### src/rtl/match_judge_pkg.sv
// match_judge_pkg: shared sizes and FSM state encoding for the card match judge.
package match_judge_pkg;
  localparam int NUM_CARDS  = 36;
  localparam int NUM_PAIRS  = 18;
  localparam int IDX_W      = 6;
  localparam int FACE_W_DEF = 4;
  localparam int PAIR_W     = 5;
  typedef enum logic [2:0] {
    S_IDLE  = 3'd0,
    S_EVAL  = 3'd1,
    S_HOLD  = 3'd2,
    S_PULSE = 3'd3,
    S_CLEAR = 3'd4
  } state_t;
endpackage

### src/rtl/match_judge_sel_encoder.sv
// sel_encoder: saturating popcount plus lowest/highest set index of the valid selection vector.
module sel_encoder
  import match_judge_pkg::*;
(
  input  logic [NUM_CARDS-1:0] i_vsel,
  output logic [1:0]           o_count,
  output logic [IDX_W-1:0]     o_lo,
  output logic [IDX_W-1:0]     o_hi
);
  always_comb begin
    o_count = '0;
    o_lo    = '0;
    o_hi    = '0;
    for (int i = NUM_CARDS - 1; i >= 0; i--) if (i_vsel[i]) o_lo = IDX_W'(i);
    for (int i = 0; i < NUM_CARDS; i++) begin
      if (i_vsel[i]) begin
        o_hi    = IDX_W'(i);
        o_count = (o_count == 2'd3) ? o_count : o_count + 2'd1;
      end
    end
  end
endmodule

### src/rtl/match_judge.sv
// match_judge: judges two selected cards after a visible hold, pulsing ms/mf and tracking pairs left.
module match_judge
  import match_judge_pkg::*;
#(
  parameter int HOLD_CYCLES = 25000000,
  parameter int FACE_W      = FACE_W_DEF
) (
  input  logic                        clk,
  input  logic                        rst,
  input  logic [NUM_CARDS-1:0]        sel_bus,
  input  logic [NUM_CARDS-1:0]        hidden_bus,
  input  logic [NUM_CARDS*FACE_W-1:0] face_bus,
  output logic                        mf,
  output logic                        ms,
  output logic                        busy,
  output logic [PAIR_W-1:0]           pairs_left,
  output logic                        win
);
  localparam int CW = $clog2(HOLD_CYCLES) + 1;
  state_t              r_state, w_next;
  logic [CW-1:0]       r_cnt;
  logic [IDX_W-1:0]    r_lo, r_hi;
  logic                r_match, r_ms, r_mf, r_win;
  logic [PAIR_W-1:0]   r_pairs;
  logic [NUM_CARDS-1:0] w_vsel;
  logic [1:0]          w_count;
  logic [IDX_W-1:0]    w_lo, w_hi;
  logic [FACE_W-1:0]   w_face_lo, w_face_hi;
  logic                w_go_pulse;
  logic                w_unused_idx;
  assign w_vsel       = sel_bus & ~hidden_bus;
  assign w_face_lo    = face_bus[w_lo*FACE_W +: FACE_W];
  assign w_face_hi    = face_bus[w_hi*FACE_W +: FACE_W];
  assign w_unused_idx = ^{r_lo, r_hi};
  sel_encoder u_enc (
    .i_vsel  (w_vsel),
    .o_count (w_count),
    .o_lo    (w_lo),
    .o_hi    (w_hi)
  );
  always_comb begin
    w_next     = r_state;
    w_go_pulse = 1'b0;
    case (r_state)
      S_IDLE:  w_next = (w_count >= 2'd2 && !r_win) ? S_EVAL : S_IDLE;
      S_EVAL:  w_next = S_HOLD;
      S_HOLD: begin
        w_go_pulse = (w_count >= 2'd2) && (r_cnt == '0);
        w_next     = (w_count < 2'd2) ? S_CLEAR : w_go_pulse ? S_PULSE : S_HOLD;
      end
      S_PULSE: w_next = S_CLEAR;
      S_CLEAR: w_next = (w_count == 2'd0) ? S_IDLE : S_CLEAR;
      default: w_next = S_IDLE;
    endcase
  end
  always_ff @(posedge clk) begin
    if (rst) begin
      r_state <= S_IDLE;
      r_cnt   <= '0;
      r_lo    <= '0;
      r_hi    <= '0;
      r_match <= 1'b0;
      r_ms    <= 1'b0;
      r_mf    <= 1'b0;
      r_pairs <= PAIR_W'(NUM_PAIRS);
      r_win   <= 1'b0;
    end else begin
      r_state <= w_next;
      r_ms    <= w_go_pulse && r_match;
      r_mf    <= w_go_pulse && !r_match;
      if (r_state == S_EVAL) begin
        r_lo    <= w_lo;
        r_hi    <= w_hi;
        r_match <= (w_count == 2'd2) && (w_face_lo == w_face_hi);
        r_cnt   <= CW'(HOLD_CYCLES - 1);
      end else if (r_state == S_HOLD && r_cnt != '0) begin
        r_cnt <= r_cnt - 1'b1;
      end
      r_pairs <= (r_ms && r_pairs != '0) ? r_pairs - 1'b1 : r_pairs;
      r_win   <= r_win | (r_pairs == '0);
    end
  end
  assign ms         = r_ms;
  assign mf         = r_mf;
  assign busy       = (r_state != S_IDLE);
  assign pairs_left = r_pairs;
  assign win        = r_win;
endmodule

### config.mk
export PLATFORM = asap7
export DESIGN_NAME = match_judge
export DESIGN_NICKNAME = d
export VERILOG_FILES = /design/src/rtl/match_judge_pkg.sv /design/src/rtl/match_judge_sel_encoder.sv /design/src/rtl/match_judge.sv
export SDC_FILE = /design/constraint.sdc
export NUM_CORES = 1
export LEC_CHECK = 0
export BUFFER_PORTS_ARGS = -buffer_cell BUFx4_ASAP7_75t_R
export CAP_MARGIN = 15
export CORE_MARGIN = 1
export CORE_UTILIZATION = 51
export CORNER = TC
export CTS_CLUSTER_SIZE = 25
export DETAILED_ROUTE_END_ITERATION = 6
export PLACE_DENSITY_LB_ADDON = 0.1
export SETUP_SLACK_MARGIN = 5.0
export SLEW_MARGIN = 20
export SYNTH_ARGS = -nofsm -noshare
export SYNTH_HDL_FRONTEND = slang
export SYNTH_SLANG_ARGS = --single-unit
### constraint.sdc
# times in ps, capacitances in fF
create_clock -name clk -period 947 [get_ports clk]
set_input_delay 47.35 -clock clk [delete_from_list [all_inputs] [get_ports clk]]
set_output_delay 47.35 -clock clk [all_outputs]
set_load 5 [all_outputs]
==> metrics.md, run 1 <==
| Metric | Value |
|---|---|
| Maximum number of pins on one net before global-route repair | 59 |
| Layout area overhead | 20.6% |
| Die Y | about 18 µm |
| Async S/R FF share, synth | 0% |
| Cells after synthesis | about 1200 |
| Routed via count | 12300 |
| Tightest Hold Check Type | in -> reg |
| Syn_nets | 1444 |
| CP max FO | 6 |
| Slew @ Worst Pin | around 220 ps |
| Crit Path Class | in -> reg |
| FF+latch count, synth | 38 |
| CTS resizes | 0 |
| Layout cell share with drive strength beyond 1 | 49.7% |
| Die area | about 310 µm² |
| Pre-antenna DRT Iters | 4 |
| Number of buffers created by CTS | 5 |
| Vias in the first global route | 11400 |
| GP Congestion | approximately 0.6 |
| GR Util All Layers | about an eighth |
| Critical-path top delay cell | OR5x1 |
| Seq pwr share | around a fifth |
| PortBufs | around 230 |
| Latest clock arrival within the worst-skew pair | 55 ps |
| Commonest non-fill, non-tap cell in the layout | AO21x1 |
| CP endpoint kind | flip-flop |
| Mapped Area | 124 µm² |
| Final-report setup violation count | 0 |
| Peak supply drop | 2.04 mV |
| Clk buf depth | 2 |
| CP arrival | ~960 ps |
| Most frequent cells in the layout | AO21x1, BUFx4, AND2x2 |
| First-pass GRT wire length | roughly 5400 µm |
| Worst Path Required | around 1000 ps |
| Top FF cell, synth | DFFHQNx1 |
| Clk sink count | 38 |
| CTS clk-pin slew, worst paths | 22 ps |
| Unrepaired setup endpoints after global routing | no |
| Nets | ~1600 |
| Mean Syn Cell Area | between 0.1 and 0.15 µm² |
| Final setup margin | roughly 42 ps |
| Top Family by Delay on Critical Path | compound AO/OA/AOI/OAI gates |
| Place WS | -13.3 ps |
| HPWL Detailed | 2700 µm |
| Logic pwr share | between 70% and 80% |
| Final Cycle Share | 95.6% |
| Worst hold margin | 7.98 ps |
| Die W | 17.6 µm |
| Buf+Inv Stages, Crit Path | 2 |
| Row cnt | between 50 and 60 |
| Layout Skew | about 3.5 ps |
| Crit-path max cell delay | roughly 55 ps |
| Routed len/inst | between 2 and 2.5 µm |
| R2r startpoint | r_cnt[14] |
| Fmax | roughly 1100 MHz |
| Hold_buf cts | 0 |
| Routed Antenna Nets | 0 |
| WL M3 | 1630 µm |
| Vias per std cell | between 7 and 8 |
| Num ports | between 200 and 250 |
| Total gr overflow | 0 |
| Max Cap Viol | 0 |
| Most used cell, CP | OA21x2 |
| Number of post-CTS setup repair buffers | 0 |
| Critical Path Source | hidden_bus[4] |
| Clock Root Buffer | BUFx4 |
| CTS tree | done |
| M2 WL | between 1000 and 1500 µm |
| Psw | roughly 130 µW |
| Core area | about 240 µm² |
| Pwr Density | between 2000 and 2500 nW/µm² |
| P_int | between 200 and 250 µW |
| Worst Min Path Start | rst |
| Lkg Pwr | 0.139 µW |
| Clock power share | around 8.1% |
| Status | finished, final reports clean |
| Final Max Slew Viols | 0 |
| # DRC | 0 |
| Crit path time final | slightly above 900 ps |
| Total Wirelength | around 3500 µm |
| Synth unique cells | 44 |
| Filler Cell Count | about 1400 |
| CP Launch Type | primary input |
| Sequential area share after synthesis | approximately 9% |
| Number of diodes | 0 |
| Initial DRC count | 273 |
| Worst rel slew slack | between 30 and 40% |
| Initial Util | between 50% and 60% |
| Switching Share | a little under two fifths |
| Routed M4 length | about 430 µm |
| Final Hold Viols | 0 |
| Number of H-tree levels | 2 |
| Synth Warn # | 1 |
## cells by family (layout without fill, tap and decap cells)
family	Yosys count	count (layout)	share of synthesized area, %
AO/OA/AOI/OAI	446	446	37.7
XOR/XNOR	32	32	4.15
buffers and inverters	128	331	6.21
AND/OR/NAND/NOR	575	575	42.3
flip-flops	38	38	8.96
adder cells (fa/ha/maj)	7	7	0.742
## path summary, 6_finish.rpt
path	end	cells past startpoint	slack, ps
worst max-delay path	r_match	28	42
worst max register to register	r_cnt[16]	10	528
worst min register to register	mf	1	55
worst min-delay path	r_cnt[13]	2	8
## state kept, by name (all words and copies together) (netlist names)
name,count
mf,1
r_cnt,26
r_state,3
r_match,1
pairs_left,5
ms,1
win,1
## synthesized netlist by cell type (4+ instances only)
library cell	number	area, µm²
OA21x2	57	5.82
NAND3x1	8	1.28
OR4x1	11	1.12
OR2x2	14	1.22
AO221x1	7	1.02
AND2x2	227	19.9
AND3x1	65	5.69
NAND2x1	61	5.34
AND5x1	12	1.40
AO211x2	5	1.17
NOR2x1	23	2.01
NOR3x1	4	0.642
MAJx2	7	0.919
DFFHQNx1	38	11.1
AOI21x1	19	2.22
AO32x1	5	0.583
OR3x1	119	10.4
BUFx2	62	4.52
AO21x1	241	21.1
INVx1	61	2.67
AND4x1	24	2.45
AO31x2	4	0.933
OA31x2	6	1.31
OAI21x1	11	1.28
OA211x2	77	8.98
XNOR2x2	31	4.97
## layout make-up
| cell class | count | area (µm²) | area share, % |
|---|---|---|---|
| clock buffer | 6 | 0.627 | 0.420 |
| clock inverter | 1 | 0.0729 | 0.0489 |
| inverter | 62 | 2.73 | 1.83 |
| multi-input combinational | 1060 | 105 | 70.3 |
| sequential | 38 | 11.1 | 7.43 |
| tap | 114 | 3.32 | 2.23 |
| timing repair buffer | 262 | 26.4 | 17.7 |
## power groups by stage
stage	logic, µW	clock network, µW	registers, µW
final	243	27.0	62.9
after floorplan	193	0	64.0
after CTS	241	27.5	62.8
after global routing	252	28.9	63.4
after detailed placement	241	0	64.9
after global placement	239	0	64.7
## through the flow
stage	total power, µW	setup TNS [ps]	std cells	instance area, µm²	utilization, %
6_report	333	0	1543	149	62.6
3_5_place_dp	305	-52.9	1536	149	62.3
4_1_cts	332	0	1543	149	62.6
3_3_place_gp	304	-8.31	1534	148	62.1
2_1_floorplan	257	0	1226	124	-
5_1_grt	344	0	1543	149	62.6
## layer usage
layer / share of wire [%] / track usage, % / vias to the layer above
M6: 0.058 / 0 / 0
M5: 4.8 / 3.41 / 2
M4: 12 / 3.14 / 151
M2: 36 / 30.3 / 6410
M1: - / - / 4856
M7: 0 / 0 / -
M3: 47 / 26.8 / 887
Note: power is estimated with default switching activity, not from simulation.
==> run 2: changes to the inputs <==
- CORE_UTILIZATION: 51 -> 53
- SYNTH_HIERARCHICAL: not set -> 1
- SYNTH_MINIMUM_KEEP_SIZE: not set -> 0
- clock period: 947 -> 1040 ps (I/O delays scaled with it)
==> metrics.md, run 2 <==
| Metric | Value |
|---|---|
| Status | finished, final reports clean (unchanged) |
| Number of diodes | 0 (unchanged) |
| Leading area contributor after synthesis | OA211x2 (was AO21x1) |
| Most common cell in the netlist | INVx1 (was AO21x1) |
| WL M3 | 1500 µm (was 1630 µm) |
| Fmax | just over 1000 MHz |
| Vias per std cell | 7.80 (was 7.98) |
| Clk sink count | 38 (unchanged) |
| Routed len/inst | 2.16 µm (was 2.25 µm) |
| # DRC | 0 (unchanged) |
| Die Y | 17.4 µm (was 17.6 µm) |
| Number of buffers created by CTS | 5 (unchanged) |
| Async S/R FF share, synth | 0% (unchanged) |
| Latest clock arrival within the worst-skew pair | 56 ps (was 55 ps) |
| Vias in the first global route | 10600 (was 11400) |
| Final Instance Count excl. Fillers | 1490 (was 1543) |
| Mapped Area | 125 µm² (was 124 µm²) |
| CP Launch Type | primary input (unchanged) |
| Most frequent cells in the layout | BUFx4, INVx1, NAND2x1 (was AO21x1, BUFx4, AND2x2) |
| Routed M4 length | 368 µm (was 426 µm) |
| CTS resizes | 0 (unchanged) |
| Tightest Hold Check Type | in -> reg (unchanged) |
| Placed cells | 1482 (was 1536) |
| Initial Util | 53.9% (was 51.9%) |
| Synth Warn # | 33 (was 1) |
| Reg-to-reg critical path endpoint | r_cnt[9] (was r_cnt[16]) |
| Yosys top cell area share | 11.4% (was 17.0%) |
| FF+latch count, synth | 38 (unchanged) |
| Unrepaired setup endpoints after global routing | no (unchanged) |
| GP Congestion | 0.604 (was 0.601) |
| Top FF cell, synth | DFFHQNx1 (unchanged) |
| Setup total negative slack | 0 ps (unchanged) |
| Syn_nets | 1440 (was 1444) |
| Crit-path max cell delay | 61 ps (was 55 ps) |
| Die W | 17.4 µm (was 17.6 µm) |
| R2R depth | 8 (was 10) |
| Sequential area share after synthesis | 8.86% (was 8.96%) |
| Hold depth | 2 (unchanged) |
| Pre-antenna DRT Iters | 4 (unchanged) |
| Final Hold Viols | 0 (unchanged) |
| Routed Antenna Nets | 0 (unchanged) |
| Nets | 1595 (was 1647) |
| Total Wirelength | 3220 µm (was 3470 µm) |
| Worst Path Required | 1091 ps (was 998 ps) |
| Layout area overhead | 15.2% (was 20.6%) |
| Clk buf depth | 2 (unchanged) |
| Row cnt | 56 (was 57) |
| Total gr overflow | 0 (unchanged) |
| M2 WL | 1160 µm (was 1240 µm) |
| GR Util All Layers | 12.4% (was 13.1%) |
| Top Family by Delay on Critical Path | compound AO/OA/AOI/OAI gates (unchanged) |
| Final Max Slew Viols | 0 (unchanged) |
| HPWL Detailed | 2500 µm (was 2700 µm) |
| CP arrival | 1031 ps (was 957 ps) |
| Commonest non-fill, non-tap cell in the layout | BUFx4 (was AO21x1) |
| CP endpoint kind | flip-flop (unchanged) |
| Mean Syn Cell Area | 0.102 µm² (was 0.101 µm²) |
| Die area | 301 µm² (was 309 µm²) |
| Initial DRC count | 320 (was 273) |
| Hold_buf cts | 0 (unchanged) |
| Hold endpoint | r_cnt[16] (was r_cnt[13]) |
| Buf+Inv Stages, Crit Path | 2 (unchanged) |
| Core area | 232 µm² (was 239 µm²) |
| Number of H-tree levels | 2 (unchanged) |
| Layout cell share with drive strength beyond 1 | 46.2% (was 49.7%) |
| Peak supply drop | 1.29 mV (was 2.04 mV) |
| Layout Skew | 3.91 ps (was 3.53 ps) |
| Lkg Pwr | 0.125 µW (was 0.139 µW) |
| Cells after synthesis | 1222 (was 1226) |
| Number of post-CTS setup repair buffers | 0 (unchanged) |
| Final Cycle Share | about 94% |
| Most used cell, CP | OA211x2 (was OA21x2) |
| Final-report setup violation count | 0 (unchanged) |
| R2r startpoint | r_cnt[0] (was r_cnt[14]) |
| CTS clk-pin slew, worst paths | 25 ps (was 22 ps) |
| Crit path time final | approximately 980 ps |
| Synth cell count leaders | INVx1, NAND2x1, OA211x2, AO21x1, AND2x2 (was AO21x1, AND2x2, OR3x1, OA211x2, AND3x1) |
| Critical-path top delay cell | OR5x1 (unchanged) |
| Clock Root Buffer | BUFx4 (unchanged) |
| Max reg flops | 26 (unchanged) |
| Slew @ Worst Pin | 208 ps (was 217 ps) |
| Largest Register | r_cnt (unchanged) |
| Register-to-register setup slack | 667 ps (was 528 ps) |
| Worst Min Path Start | rst (unchanged) |
| PortBufs | 226 (unchanged) |
| Synth unique cells | 53 (was 44) |
| Routed via count | 11600 (was 12300) |
| CTS tree | done (unchanged) |
| CP max FO | 16 (was 6) |
| Ranking of synthesized cells by area | OA211x2, NAND2x1, DFFHQNx1 (was AO21x1, AND2x2, DFFHQNx1) |
| Final Core Density | 62.2% (was 62.6%) |
| Worst rel slew slack | 35.1% (was 32.1%) |
| Pwr Density | 2050 nW/µm² (was 2230 nW/µm²) |
| Crit Path Class | in -> reg (unchanged) |
| First-pass GRT wire length | 5010 µm (was 5380 µm) |
| Max Cap Viol | 0 (unchanged) |
| Num ports | 227 (unchanged) |
| Maximum number of pins on one net before global-route repair | 104 (was 59) |
[run 2: changes by cell type in the layout (fill, tap and decap cells not counted), moves of 12 or more]
cell,delta
NOR2x1,+19
OA21x2,-23
AND2x2,-114
BUFx3,-28
AOI211x1,+14
INVx1,+99
NAND2x1,+91
XNOR2x2,-14
AND3x1,-27
OA211x2,+45
OA33x2,+12
OR3x1,-62
AO21x1,-122
OR2x2,+34
[run 2: routing by layer]
metal  part of all wire [%]  GRT usage, %  vias up
M1                        -             -     4600
M2                       36          29.2     6040
M3                       46          24.3      829
M4                       11          2.49      152
M5                      5.9          4.28        0
M6                        0             0        0
M7                        0             0        -
[run 2: cell families after synthesis]
kind of cell | count (synthesis) | synth area share, %
buf+inv | 246 | 13.0
xor+xnor | 31 | 4.02
simple gates | 518 | 37.7
compound gates | 383 | 35.8
flops | 38 | 8.86
fa+ha+maj | 6 | 0.629
[run 2: how the worst max path moves through the flow]
stage                       start       to  slack, ps  depth (start not counted)
floorplan           hidden_bus[3]  r_match         74                         28
global placement    hidden_bus[4]  r_match         21                         28
detailed placement  hidden_bus[4]  r_match         11                         28
CTS                 hidden_bus[4]  r_match         68                         28
global route        hidden_bus[4]  r_match         35                         29
finish              hidden_bus[4]  r_match         59                         28
[run 2: where the power goes]
| part | leakage [µW] | internal, µW | switching, µW |
|---|---|---|---|
| Combinational | 0.115 | 107 | 93.6 |
| Sequential | 0.00845 | 51.6 | 5.30 |
| Clock | 0.00176 | 24.0 | 14.6 |
[run 2: final cells by class]
class / instances / area (µm²)
multi-input combinational: 938 / 97.7
fill: 1434 / 87.8
timing repair buffer: 231 / 23.6
sequential: 38 / 11.1
inverter: 163 / 7.22
tap: 112 / 3.27
clock buffer: 8 / 1.27
[run 2: worst register-to-register path, delay by kind of cell, from the launching register on]
| family | cells | stage delay [ps] |
|---|---|---|
| compound gates | 1 | 37 |
| xor+xnor | 1 | 31 |
| flops | 1 | 66 |
| simple gates | 6 | 229 |
[run 2: through the flow]
step	instance area, µm²	setup slack (ps)	power (µW)	hold slack, ps
3_5_place_dp	143	10.8	257	54.6
2_1_floorplan	125	74.3	229	49.2
3_3_place_gp	143	21.0	256	55.7
6_report	144	59.4	296	14.9
4_1_cts	144	67.9	295	14.7
5_1_grt	144	35.2	306	13.6
